$ cat src/rtl/mult_pkg.sv
`default_nettype none
// ============================================================================
//  Module   : mult_pkg
//  Brief    : Shared state encoding, default operand width and counter sizing
//             for the signed shift-add multiplier sequencer.
//  Revision : 1.0 - initial release
// ============================================================================
package mult_pkg;

    localparam int MULT_WIDTH = 8;

    typedef enum logic [2:0] {
        ST_IDLE  = 3'd0,
        ST_CLR   = 3'd1,
        ST_ADD   = 3'd2,
        ST_SHIFT = 3'd3,
        ST_HOLD  = 3'd4
    } state_t;

    // Iteration counter must hold WIDTH without wrapping.
    function automatic int count_width(input int width);
        return $clog2(width) + 1;
    endfunction

endpackage
`default_nettype wire

$ cat src/rtl/mult_seq_ctrl_if.sv
`default_nettype none
// ============================================================================
//  Module   : mult_seq_ctrl_if
//  Brief    : Switch/button inputs and display-side register outputs of the
//             multiplier sequencer.
//  Revision : 1.0 - initial release
// ============================================================================
interface mult_seq_ctrl_if #(
    parameter int WIDTH = 8
);
    logic             Run;
    logic             ClearA_LoadB;
    logic [WIDTH-1:0] S;
    logic [WIDTH-1:0] Aval;
    logic [WIDTH-1:0] Bval;
    logic             Xval;
    logic             Busy;
    logic             Done;

    modport master (
        output Run, ClearA_LoadB, S,
        input  Aval, Bval, Xval, Busy, Done
    );

    modport slave (
        input  Run, ClearA_LoadB, S,
        output Aval, Bval, Xval, Busy, Done
    );
endinterface
`default_nettype wire

$ cat src/rtl/mult_seq_ctrl_add_sub_step.sv
`default_nettype none
// ============================================================================
//  Module   : add_sub_step
//  Brief    : Combinational WIDTH+1-bit sign-extending add/subtract of S to A.
//  Revision : 1.0 - initial release
// ============================================================================
module add_sub_step #(
    parameter int WIDTH = 8
) (
    input  logic [WIDTH-1:0] a_i,
    input  logic [WIDTH-1:0] s_i,
    input  logic             sub_i,
    output logic [WIDTH:0]   r_o
);
    logic [WIDTH:0] w_a_ext;
    logic [WIDTH:0] w_s_ext;
    logic [WIDTH:0] w_s_op;

    assign w_a_ext = {a_i[WIDTH-1], a_i};
    assign w_s_ext = {s_i[WIDTH-1], s_i};
    assign w_s_op  = sub_i ? ~w_s_ext : w_s_ext;
    // Carry-out is dropped; the +1 completes the two's-complement negate.
    assign r_o     = w_a_ext + w_s_op + {{WIDTH{1'b0}}, sub_i};
endmodule
`default_nettype wire

$ cat src/rtl/mult_seq_ctrl.sv
`default_nettype none
// ============================================================================
//  Module   : mult_seq_ctrl
//  Brief    : Signed shift-add multiplier sequencer owning the X/A/B registers.
//             Optional MULT_SKIP_ADD_EN skips ADD when the multiplier bit is 0.
//  Revision : 1.0 - initial release
// ============================================================================
module mult_seq_ctrl
    import mult_pkg::*;
#(
    parameter int WIDTH = MULT_WIDTH
) (
    input  logic           Clk,
    input  logic           Reset_n,
    mult_seq_ctrl_if.slave bus
);
    localparam int CW = count_width(WIDTH);

    state_t           state_q, state_d;
    logic [WIDTH-1:0] a_q, a_d;
    logic [WIDTH-1:0] b_q, b_d;
    logic             x_q, x_d;
    logic [CW-1:0]    cnt_q, cnt_d;
    logic             busy_q, busy_d;
    logic             done_q, done_d;
    logic             last_w;
    logic [WIDTH:0]   sum_w;

    assign last_w = (cnt_q == CW'(WIDTH - 1));

    // The final iteration carries the negative sign-bit weight, hence subtract.
    add_sub_step #(.WIDTH(WIDTH)) u_add_sub (
        .a_i   (a_q),
        .s_i   (bus.S),
        .sub_i (last_w),
        .r_o   (sum_w)
    );

    always_ff @(posedge Clk or negedge Reset_n) begin
        if (!Reset_n) begin
            state_q <= ST_IDLE;
            a_q     <= '0;
            b_q     <= '0;
            x_q     <= 1'b0;
            cnt_q   <= '0;
            busy_q  <= 1'b0;
            done_q  <= 1'b0;
        end else begin
            state_q <= state_d;
            a_q     <= a_d;
            b_q     <= b_d;
            x_q     <= x_d;
            cnt_q   <= cnt_d;
            busy_q  <= busy_d;
            done_q  <= done_d;
        end
    end

    always_comb begin
        state_d = state_q;
        a_d     = a_q;
        b_d     = b_q;
        x_d     = x_q;
        cnt_d   = cnt_q;
        case (state_q)
            ST_IDLE: begin
                if (bus.Run) begin
                    state_d = ST_CLR;
                    a_d     = '0;
                    x_d     = 1'b0;
                    cnt_d   = '0;
                end else if (bus.ClearA_LoadB) begin
                    a_d = '0;
                    x_d = 1'b0;
                    b_d = bus.S;
                end
            end
            ST_CLR: begin
`ifdef MULT_SKIP_ADD_EN
                state_d = b_q[0] ? ST_ADD : ST_SHIFT;
`else
                state_d = ST_ADD;
`endif
            end
            ST_ADD: begin
                if (b_q[0]) begin
                    a_d = sum_w[WIDTH-1:0];
                    x_d = sum_w[WIDTH];
                end
                state_d = ST_SHIFT;
            end
            ST_SHIFT: begin
                a_d   = {x_q, a_q[WIDTH-1:1]};
                b_d   = {a_q[0], b_q[WIDTH-1:1]};
                cnt_d = cnt_q + CW'(1);
                if (last_w) begin
                    state_d = ST_HOLD;
                end else begin
`ifdef MULT_SKIP_ADD_EN
                    // b_q[1] is the multiplier bit that lands in B[0] after this shift.
                    state_d = b_q[1] ? ST_ADD : ST_SHIFT;
`else
                    state_d = ST_ADD;
`endif
                end
            end
            ST_HOLD: begin
                if (!bus.Run) begin
                    state_d = ST_IDLE;
                end
            end
            default: state_d = ST_IDLE;
        endcase
    end

    // Status flags are registered from the next state so they align with it.
    always_comb begin
        busy_d = (state_d == ST_CLR) || (state_d == ST_ADD) || (state_d == ST_SHIFT);
        done_d = (state_d == ST_HOLD);
    end

    assign bus.Aval = a_q;
    assign bus.Bval = b_q;
    assign bus.Xval = x_q;
    assign bus.Busy = busy_q;
    assign bus.Done = done_q;

endmodule
`default_nettype wire

$ cat src/flat_wrapper.sv
// flat-port wrapper written by rule: the top's interface ports become plain ports
module mult_seq_ctrl_flat import mult_pkg::*;
#(
    parameter int WIDTH = MULT_WIDTH
)
  (Clk, Reset_n, bus_Run, bus_ClearA_LoadB, bus_S, bus_Aval, bus_Bval, bus_Xval, bus_Busy, bus_Done);
  mult_seq_ctrl_if #(.WIDTH(WIDTH)) bus_i ();
  input  logic Clk;
  input  logic Reset_n;
  input wire logic [$bits(bus_i.Run)-1:0] bus_Run;
  input wire logic [$bits(bus_i.ClearA_LoadB)-1:0] bus_ClearA_LoadB;
  input wire logic [$bits(bus_i.S)-1:0] bus_S;
  output wire logic [$bits(bus_i.Aval)-1:0] bus_Aval;
  output wire logic [$bits(bus_i.Bval)-1:0] bus_Bval;
  output wire logic [$bits(bus_i.Xval)-1:0] bus_Xval;
  output wire logic [$bits(bus_i.Busy)-1:0] bus_Busy;
  output wire logic [$bits(bus_i.Done)-1:0] bus_Done;
  assign bus_i.Run = bus_Run;
  assign bus_i.ClearA_LoadB = bus_ClearA_LoadB;
  assign bus_i.S = bus_S;
  assign bus_Aval = bus_i.Aval;
  assign bus_Bval = bus_i.Bval;
  assign bus_Xval = bus_i.Xval;
  assign bus_Busy = bus_i.Busy;
  assign bus_Done = bus_i.Done;
  mult_seq_ctrl #(.WIDTH(WIDTH)) u_core (.Clk(Clk), .Reset_n(Reset_n), .bus(bus_i));
endmodule
$ cat config.mk
export PLATFORM = asap7
export DESIGN_NAME = mult_seq_ctrl_flat
export DESIGN_NICKNAME = d
export VERILOG_FILES = /design/src/rtl/mult_pkg.sv /design/src/rtl/mult_seq_ctrl_if.sv /design/src/rtl/mult_seq_ctrl_add_sub_step.sv /design/src/rtl/mult_seq_ctrl.sv /design/src/flat_wrapper.sv
export SDC_FILE = /design/constraint.sdc
export NUM_CORES = 1
export LEC_CHECK = 0
export ABC_CLOCK_PERIOD_IN_PS = 700
export BUFFER_PORTS_ARGS = -buffer_cell BUFx2_ASAP7_75t_R
export CAP_MARGIN = 20
export CORE_MARGIN = 1.5
export CORE_UTILIZATION = 59
export CORNER = BC
export CTS_BUF_LIST = BUFx4_ASAP7_75t_R BUFx8_ASAP7_75t_R
export DETAILED_ROUTE_END_ITERATION = 6
export PLACE_DENSITY = 0.83
export SYNTH_ARGS = -nofsm -noshare
export SYNTH_HDL_FRONTEND = slang
export SYNTH_SLANG_ARGS = --single-unit
$ cat constraint.sdc
# times in ps, capacitances in fF
create_clock -name Clk -period 700 [get_ports Clk]
set_clock_uncertainty 20 [all_clocks]
set_input_delay 0 -clock Clk [delete_from_list [all_inputs] [get_ports Clk]]
set_output_delay 0 -clock Clk [all_outputs]
set_load 2 [all_outputs]
Word level (Yosys, flattened, before mapping)
Cells that the tools add are included.
Storage, ports and cells
  register bits after elaboration: 26
  output and inout bits: 19
  word-level logic and storage cells: 53
Cells by class
  add/sub/neg operators: 3
  equality and inequality tests: 14
  muxes and demuxes: 18
  bitwise operators: 1
  reductions and logical operators: 10
Operator list (number)
  $mux W8: 5
  $pmux W8 S3: 1
  $pmux W8 S2: 1
  $pmux W3 S5: 1
  $eq A3 B2 Y1 const B: 4
  $add A9 B1 Y9: 1
  $add A9 B9 Y9: 1
  $mux W3: 3
  $mux W9: 1
  $not A9 Y9: 1
  $reduce_and A3 Y1: 3
  $pmux W4 S2: 1
  $eq A3 B1 Y1 const B: 2
  $eq A3 B3 Y1 const B: 2
  $ne A2 B2 Y1 const B: 3
  $add A4 B1 Y4 const B: 1
  $eq A4 B3 Y1 const B: 1
  $mux W4: 1
  $reduce_bool A2 Y1: 2
  $logic_not A3 Y1: 1
  $mux W1: 3
  $ne A3 B3 Y1 const B: 1
  $reduce_bool A3 Y1: 1
  $logic_or A1 B1 Y1: 2
  3 further kinds: 3

Longest topological paths before layout
Gate-level depths: netlist of run 1.
  depth in word-level cells: 6
  mapped depth: 14
  depth with buffers taken out: 13

Cells and area by module
Synthesis of run 1 repeated with hierarchy kept, for this count alone.
Second synthesis, totals
  cell total of the unflattened synthesis: 209
  area, all modules: 28.912 sq um
Modules (own cells, without submodules)
  mult_seq_ctrl: instances 1, cells an instance 136, area each 20.412 sq um, seq. area each 9.477 sq um
  add_sub_step: instances 1, cells an instance 73, area each 8.500 sq um, seq. area each 0.000 sq um

Worst setup path before layout of run 1
Ideal clock, no wire load.
  kind: register -> register
  start: reg u_core.cnt_q[2]
  end: reg u_core.a_q[6] (netlist: u_core.bus.Aval[6])
  setup time: 5.8 ps
  arrival: 281.9 ps
  required time: 674.2 ps
  path slack: 392.2 ps
  cell stages (with the launch flop): 14
  buffers on the path: 0
  path through: DFFASRHQNx1 > OR3x1 > OR3x1 > NAND2x1 > INVx1 > FAx1 > INVx1 > AO21x1 > AO31x2 > OR2x2 > AO21x1 > NAND2x1 > OA222x2 > OAI21x1
Between the ends
  longest elaborated chain between the ends: 6
Ends and longest elaborated chain
  start, declared: line mult_seq_ctrl.sv:23  | logic [CW-1:0] cnt_q, cnt_d;
  start signal, assigned: line mult_seq_ctrl.sv:53  | cnt_q <= cnt_d;
  $eq A4 B3 Y1 *: line mult_seq_ctrl.sv:29  | assign last_w = (cnt_q == CW'(WIDTH - 1));
  $mux W9: line mult_seq_ctrl_add_sub_step.sv:21  | assign w_s_op = sub_i ? ~w_s_ext : w_s_ext;
  $add A9 B9 Y9: line mult_seq_ctrl_add_sub_step.sv:23  | assign r_o = w_a_ext + w_s_op + {{WIDTH{1'b0}}, sub_i};
  $add A9 B1 Y9 *: line mult_seq_ctrl_add_sub_step.sv:23
  $mux W8 *: line mult_seq_ctrl.sv:86  | if (b_q[0]) begin
  $pmux W8 S3 *: line mult_seq_ctrl.sv:65  | case (state_q)
  end signal, assigned: line mult_seq_ctrl.sv:42  | a_q <= '0;
  end signal, assigned: line mult_seq_ctrl.sv:50  | a_q <= a_d;
  end, declared: line mult_seq_ctrl.sv:20  | logic [WIDTH-1:0] a_q, a_d;
Every way passes the cells marked *; elsewhere a longest branch is shown, timed or not. The select of a mux whose other input is x is not followed.
A chain may end at the register's enable or synchronous reset.

Final worst setup path of run 1
  start: reg u_core.cnt_q[0]
  end: reg u_core.a_q[6] (netlist: u_core.bus.Aval[6])
Same word-level chain as after synthesis.

==> metrics, run 1 <==
Max Freq 3013 MHz; Slew Viols, Final 0; Netlist cell types 39; die height 10.18 um; placed cells 313; buffers added on ports 30; area of the multi-input gates 18.15 um2; WL final 602 um; Pleak 19.77 nW; CP Capture Point u_core.bus.Aval[6]; Root Driver BUFx4; min-delay worst type in2reg; critical path peak fanout 10; worst hold slack 1.823 ps; share of cells above drive strength 1 45.18%; maxcap violations 0; vias per cell 6.527; TritonCTS clock tree done; H-tree depth 1; Crit. Startpoint u_core.cnt_q[0]; cts bufs inserted 3; cell area after synthesis 30.44 um2; FF-to-FF path depth 12; Skew-Pair Late Insertion Delay 42 ps; TritonRoute pass-1 iters 3; post-synthesis register bit count 25; Starting Density 60.84%; Mean Syn Cell Area 0.1359 um2; XOR/XNOR share of the synthesized area 13.31%; largest net degree at the start of global routing 26; post-route ant nets 0; Relative slew margins 68.80%; final setup fails 0; Max Buffers Root-to-Sink 2; R2R Setup Slk 368 ps; main combinational cell family by area after synthesis compound AO/OA/AOI/OAI gates; total chip power 0.5549 mW; RSZ-0062 raised after global routing false; Worst-Margin Slew 99.84 ps; r2r startpoint u_core.cnt_q[0]; first-pass GRT wire length 987 um; Crit Reg-Reg Endpoint u_core.bus.Aval[6]; Startpoint Class flip-flop; Post-Synthesis Cells 224; Die Footprint 103.7 um2; Final Critical Period 331.9 ps; Compound-Gate Fraction of Synth Area 26.96%; Synth area leader DFFASRHQNx1; TNS Setup 0 ps; final hold violation count 0; # fillers 260; Ant. Diodes 0; CP Class reg2reg; FF/Latch Area 9.477 um2; fin util 73.54%; pre-CTS setup slack 371.5 ps; GRT overflow 0; clock network fraction of total power 5.4%; post-synthesis simple-gate area fraction 17.82%; vias in the first global route 2165; synth-to-layout area growth 20.88%; adder-cell share of the synthesized area 1.533%; Post-synth ARST share 100.0%; endpoint type of the worst setup path flip-flop; I/O pin count 31; Resized cells post-CTS 0; Clk pin slew, worst setup/hold paths 22 ps; Comb power frac 69.1%; fin cells 353; total track usage 7.413%; final worst slack 368.1 ps; Psw 0.2423 mW; core area 50.04 um2; Yosys top cell area share 31.13%; DP Area 33.78 um2; Tcrit/Tclk final 47.41%; row count 26; top post-synthesis cells by area DFFASRHQNx1, XNOR2x2, NAND2x1; Detailed Route Iter0 Violations 61; fin area 36.80 um2; register share of total power 25.6%; fin nets 315; vias 2304; # clock sinks 25; commonest register cell after synthesis DFFASRHQNx1; Worst EP arrival 341 ps; Pwr Density 15080 nW/um2; DRC 0; Post-CTS Setup Bufs 0; Sw Ratio 43.66%; Seq/Total Area, Yosys 31.13%; HPWL Detailed 446 um; internal power 0.3126 mW; WL/cell 1.705 um; gpl congestion 0.5262; Chip Width 10.18 um; status finished, final reports clean; VDD IR max 0.003203 V; CP required 710 ps; yosys warns 1
==> how the worst min path moves through the flow <==
stage	from	to	slack, ps	cells past startpoint
final	bus_ClearA_LoadB	u_core.bus.Bval[5]	2	5
after global routing	bus_S[7]	u_core.bus.Xval	3	6
after CTS	bus_ClearA_LoadB	u_core.bus.Bval[5]	1	5
after detailed placement	Reset_n	u_core.bus.Busy	-6	1
after global placement	Reset_n	u_core.bus.Bval[6]	-5	1
after floorplan	Reset_n	u_core.bus.Aval[0]	-37	0
==> kinds of logic (layout without fill, tap and decap cells) <==
kind of cell | Yosys count | after routing
xor gates and xnor gates | 25 | 25
other | 1 | 25
buffers and inverters | 48 | 101
AOI/OAI and AO/OA | 66 | 66
DFF | 25 | 25
adders and majority gates | 3 | 3
and+or+nand+nor | 56 | 56
==> per-layer routing <==
metal	track usage [%]	routed length, um	vias to the layer above
M3	15.60	307	122
M4	2.003	64	22
M2	16.57	213	1274
M1	-	-	886
M7	0	0	-
M6	0	0	0
M5	1.620	17	0
==> placed cells by master, fill, tap and decap left out, drive strengths merged, types with 4 or more instances in the layout <==
cell type / netlist / final
AO32: 4 / 4
NAND2: 18 / 18
OAI21: 6 / 6
AOI21: 12 / 12
XNOR2: 21 / 21
TIEHI: 1 / 25
OA211: 12 / 12
OA21: 9 / 9
DFFASRHQN: 25 / 25
BUF: 17 / 69
AND3: 5 / 5
INV: 31 / 32
XOR2: 4 / 4
AND2: 7 / 7
NOR2: 4 / 4
AO21: 8 / 8
OR3: 13 / 13
==> power groups by stage <==
stage               combinational [mW]  clock (mW)  sequential (mW)
global placement                 0.362           0            0.143
finish                           0.383      0.0297            0.142
CTS                              0.383      0.0303            0.141
floorplan                        0.355           0            0.117
global route                     0.399      0.0312            0.144
detailed placement               0.364           0            0.143
==> state kept, by name, summed over array words and instances (netlist names) <==
name,flops
u_core.bus.Xval,1
u_core.state_q,2
u_core.cnt_q,4
u_core.bus.Bval,8
u_core.bus.Aval,8
u_core.bus.Done,1
u_core.bus.Busy,1
==> layout make-up <==
class | count | area share (%)
Sequential cell | 25 | 25.75
Multi-Input combinational cell | 150 | 49.33
Clock inverter | 1 | 0.2377
Inverter | 31 | 3.685
Tap cell | 52 | 4.120
Clock buffer | 3 | 0.8320
Timing Repair Buffer | 66 | 13.07
Tie cell | 25 | 2.971
==> worst max-delay path, cell delays in order, from the launching register on <==
cell,delay (ps)
DFFASRHQNx1,69
NOR3x2,29
AND2x4,26
XNOR2x2,25
FAx1,23
INVx1,15
AND3x1,20
AO31x2,19
OR2x2,17
AO21x1,15
NAND2x1,9
OA222x2,24
OAI21x1,6
==> synthesized netlist by cell type (4+ instances only) <==
cell type and instances:
NOR2x1 4, AO32x1 4, OR3x1 13, DFFASRHQNx1 25, INVx1 31, AO21x1 7, NAND2x1 17, AND3x1 5
BUFx2 13, OA21x2 9, OAI21x1 6, XNOR2x2 19, AND2x2 6, AOI21x1 12, OA211x2 12
==> timing repair <==
action,4_1_cts,5_1_grt
hold endpoints to repair,43,0
setup endpoints to repair,0,0
hold buffers,36,0
Power figures use the tool's default switching activity.
==> run 2: changes to the inputs <==
Settings changed: ABC_CLOCK_PERIOD_IN_PS 700 to 330.
Clock period 700 ps to 330 ps, I/O delays scaled along.
==> run 2 against run 1 <==
Net effect: sequential cell count did not move; worst setup slack got worse by 340 ps; largest cell class unchanged; routed wire length rose by 4.0%; critical path depth rose by 1; clock-buffer cell count did not move; clock power rose by 110%; power rose by 120%; core utilization rose by 0.90 points; cell area rose by 1.2%; die area did not move; register-to-register slack got worse by 340 ps; highest routed layer unchanged; critical endpoint unchanged; cell count rose by 1.4%.
==> metrics, run 2 (synthesis gave the netlist of run 1 again) <==
critical path peak fanout 7; Hold Crit Start bus_ClearA_LoadB; Max Buffers Root-to-Sink 2; fin util 74.45%; fin cells 358; largest net degree at the start of global routing 26; Root Driver BUFx4; gpl congestion 0.5281; final setup fails 0; RSZ-0062 raised after global routing false; Resized cells post-CTS 0; Pwr Density 32260 nW/um2; M2 Routed Length 223 um; I/O pin count 31; Ant. Diodes 0; vias in the first global route 2161; row count 26; H-tree depth 1; Final Critical Period 306.5 ps; # clock sinks 25; Relative slew margins 68.13%; Worst EP arrival 324 ps; total track usage 7.543%; HPWL Detailed 456.7 um; synth-to-layout area growth 22.37%; buffers added on ports 30; worst hold slack 0.4405 ps; Die Footprint 103.7 um2; most frequent cells in the layout BUFx2, INVx1, DFFASRHQNx1, TIEHIx1, XNOR2x2; CP required 348 ps; vias per cell 6.615; Pleak 20.18 nW; M4 wire length 53 um; Crit. Startpoint u_core.cnt_q[0]; first-pass GRT wire length 1000 um; r2r startpoint u_core.cnt_q[0]; die height 10.18 um; status finished, final reports clean; TNS Setup 0 ps; total chip power 1.202 mW; Clk pin slew, worst setup/hold paths 23 ps; post-route ant nets 0; pre-CTS setup slack 31.15 ps; DP Area 34.31 um2; most common cell after layout, fill and taps aside BUFx2; GRT overflow 0; Worst-Margin Slew 102.0 ps; DR WL M3 332 um; maxcap violations 0; endpoint type of the worst setup path flip-flop; WL final 626 um; share of cells above drive strength 1 46.08%; VDD IR max 0.006862 V; final hold violation count 0; Skew-Pair Late Insertion Delay 42 ps; DRC 0; cts bufs inserted 3; Slew Viols, Final 0; Detailed Route Iter0 Violations 51; final worst slack 23.50 ps; Starting Density 60.84%; Startpoint Class flip-flop; CP Class reg2reg; min-delay worst type in2reg; Chip Width 10.18 um; TritonCTS clock tree done; WL/cell 1.749 um; core area 50.04 um2; vias 2368; TritonRoute pass-1 iters 2; placed cells 319; # fillers 248; Max Freq 3263 MHz; Tcrit/Tclk final 92.88%; fin nets 320; fin area 37.25 um2
[run 2: final timing paths]
check / endpoint / slack (ps) / depth (start not counted)
min in group asynchronous: u_core.state_q[1] / 4 / 6
setup reg to reg: u_core.bus.Aval[6] / 23 / 13
hold / removal: u_core.bus.Xval / 0.4 / 6
setup / recovery: u_core.bus.Aval[6] / 23 / 13
hold reg to reg: u_core.bus.Xval / 19 / 1
max in group asynchronous: u_core.bus.Aval[3] / 264 / 6
[run 2: final cells by class]
cell class / count / area, um2 / share of cell area, %
Multi-Input combinational cell: 150 / 18.15 / 48.73
Clock inverter: 1 / 0.08748 / 0.2348
Sequential cell: 25 / 9.477 / 25.44
Tap cell: 52 / 1.516 / 4.070
Timing Repair Buffer: 71 / 5.263 / 14.13
Tie cell: 25 / 1.094 / 2.935
Clock buffer: 3 / 0.3062 / 0.8219
Inverter: 31 / 1.356 / 3.640
[run 2: routing by layer]
layer / GRT usage [%] / up-vias / share of wire, %
M7: 0 / - / 0
M6: 0 / 0 / 0
M5: 1.703 / 0 / 2.6
M4: 1.643 / 19 / 8.5
M3: 16.68 / 147 / 53
M2: 16.25 / 1307 / 36
M1: - / 895 / -
[run 2: where the power goes]
part	internal (mW)	switching, mW
sequential	0.205	0.0754
clock	0.0240	0.0392
combinational	0.448	0.410
total	0.677	0.525
[run 2: critical path, cell delays in order (launching register included)]
cell and delay, ps:
DFFASRHQNx1 45, BUFx3 23, NOR3x2 12, AND2x4 16
XNOR2x2 26, FAx1 29, INVx1 14, AO21x1 19
AO31x2 14, OR2x2 19, AO21x1 16, NAND2x1 11
OA222x2 27, OAI21x1 9
[run 2: timing repair]
item	4_1_cts	5_1_grt
setup endpoints to repair	0	0
endpoints found under the hold margin	41	0
hold buffers	35	0
setup buffers	0	0
==> run 3: changes to the inputs <==
Settings changed: HOLD_SLACK_MARGIN set to 2.0.
==> run 3 against run 2 <==
Net effect: global-route usage hardly changed; non-clock buffer count is 1 higher; die area stayed put; maximum frequency is 0.37% higher; largest cell class unchanged; routed wire length is 0.32% lower; via count is 1.1% lower; hold slack better by 2.3 ps; power hardly changed; clock-buffer cell count stayed put; clock power is 1% lower.
==> metrics, run 3 (synthesis gave the netlist of run 1 again) <==
status finished, final reports clean; vias 2341; CP required 348 ps; vias in the first global route 2146; TritonRoute pass-1 iters 4; die height 10.18 um; Max Freq 3275 MHz; CP most frequent cell AO21x1; GRT overflow 0; synth-to-layout area growth 22.61%; Ant. Diodes 0; Root Driver BUFx4; Pwr Density 32220 nW/um2; fin nets 321; row count 26; H-tree depth 1; crit-path cells BUFx3, NOR3x2, AND2x4, XNOR2x2, FAx1, INVx1, AO21x1, AO31x2, OR2x2, AO21x1, NAND2x1, OA222x2, OAI21x1; most frequent cells in the layout BUFx2, INVx1, DFFASRHQNx1, TIEHIx1, XNOR2x2; RSZ-0062 raised after global routing false; Post-CTS Setup Bufs 0; Skew-Pair Late Insertion Delay 41 ps; Die Footprint 103.7 um2; Worst EP arrival 323 ps; WL final 624 um; buffers added on ports 30; critical path peak fanout 7; Tcrit/Tclk final 92.54%; fin util 74.59%; Pleak 20.25 nW; largest net degree at the start of global routing 26; total chip power 1.203 mW; Slowest-stage cell, CP DFFASRHQNx1; pre-CTS setup slack 31.15 ps; Psw 0.5238 mW; WL/cell 1.738 um; Relative slew margins 68.14%; internal power 0.6789 mW; Worst-Margin Slew 101.9 ps; endpoint type of the worst setup path flip-flop; Resized cells post-CTS 0; min-delay worst type in2reg; Clk pin slew, worst setup/hold paths 21 ps; TritonCTS clock tree done; first-pass GRT wire length 1000 um; # clock sinks 25; final worst slack 24.62 ps; Max stage delay on crit path 45 ps; TNS Setup 0 ps; most common cell after layout, fill and taps aside BUFx2; Sw Ratio 43.55%; post-route ant nets 0; share of cells above drive strength 1 46.25%; M4 wire length 57 um; vias per cell 6.521; clock network fraction of total power 5.2%; register share of total power 23.3%; Chip Width 10.18 um; core area 50.04 um2; Hold Buf Count CTS 36; DR WL M3 334 um; final hold violation count 0; total track usage 7.558%; CP Class reg2reg; cts bufs inserted 3; Detailed Route Iter0 Violations 39; Comb power frac 71.5%; DRC 0; Final Critical Period 305.4 ps; Starting Density 60.84%; Max Buffers Root-to-Sink 2; Startpoint Class flip-flop; HPWL Detailed 456.7 um; gpl congestion 0.5281; VDD IR max 0.006826 V; I/O pin count 31; Slew Viols, Final 0; M2 Routed Length 218 um; final setup fails 0; maxcap violations 0
## run 3: cell count changes in the layout (fill, tap and decap cells not counted)
cell	previous run	this run
BUFx2	65	66
## run 3: metrics by stage
step | area [um2] | cells | hold WS, ps
finish | 37.32 | 359 | 2.763
global route | 37.32 | 359 | 3.070
CTS | 37.32 | 359 | 2.328
detailed placement | 34.31 | 319 | -4.791
global placement | 34.31 | 319 | -5.080
floorplan | 31.49 | 248 | -36.90
## run 3: metal layers
| layer | share of wire [%] | vias up | track usage, % |
|---|---|---|---|
| M1 | - | 897 | - |
| M2 | 35 | 1276 | 16.32 |
| M3 | 54 | 149 | 16.74 |
| M4 | 9.1 | 19 | 1.643 |
| M5 | 2.2 | 0 | 1.620 |
| M6 | 0 | 0 | 0 |
| M7 | 0 | - | 0 |
## run 3: path summary, 6_finish.rpt
path	startpoint	endpoint	slack [ps]	cells after the start
min in group asynchronous	Reset_n	u_core.state_q[1]	4	6
min reg2reg	u_core.bus.Xval	u_core.bus.Xval	19	1
max	u_core.cnt_q[0]	u_core.bus.Aval[6]	25	13
min	bus_S[7]	u_core.bus.Xval	3	6
max reg2reg	u_core.cnt_q[0]	u_core.bus.Aval[6]	25	13
max in group asynchronous	Reset_n	u_core.bus.Aval[1]	265	6
## run 3: worst max-delay path: cells and delay by family (launching register included)
kind / cells / cell delay, ps
AO/OA/AOI/OAI: 5 / 86
XOR/XNOR: 1 / 26
buffers and inverters: 2 / 37
adder cells (fa/ha/maj): 1 / 29
AND/OR/NAND/NOR: 4 / 58
flip-flops: 1 / 45
## run 3: power by group through the flow
stage | combinational [mW] | clock, mW | sequential [mW]
after floorplan | 0.753 | 0 | 0.249
after global routing | 0.892 | 0.0661 | 0.285
final | 0.860 | 0.0624 | 0.280
after global placement | 0.807 | 0 | 0.283
after detailed placement | 0.816 | 0 | 0.284
after CTS | 0.855 | 0.0627 | 0.280
## run 3: cell type report
type | count | area [um2]
Clock buffer | 3 | 0.3062
Clock inverter | 1 | 0.08748
Fill cell | 246 | 12.71
Inverter | 31 | 1.356
Multi-Input combinational cell | 150 | 18.15
Sequential cell | 25 | 9.477
Tap cell | 52 | 1.516
Tie cell | 25 | 1.094
Timing Repair Buffer | 72 | 5.336
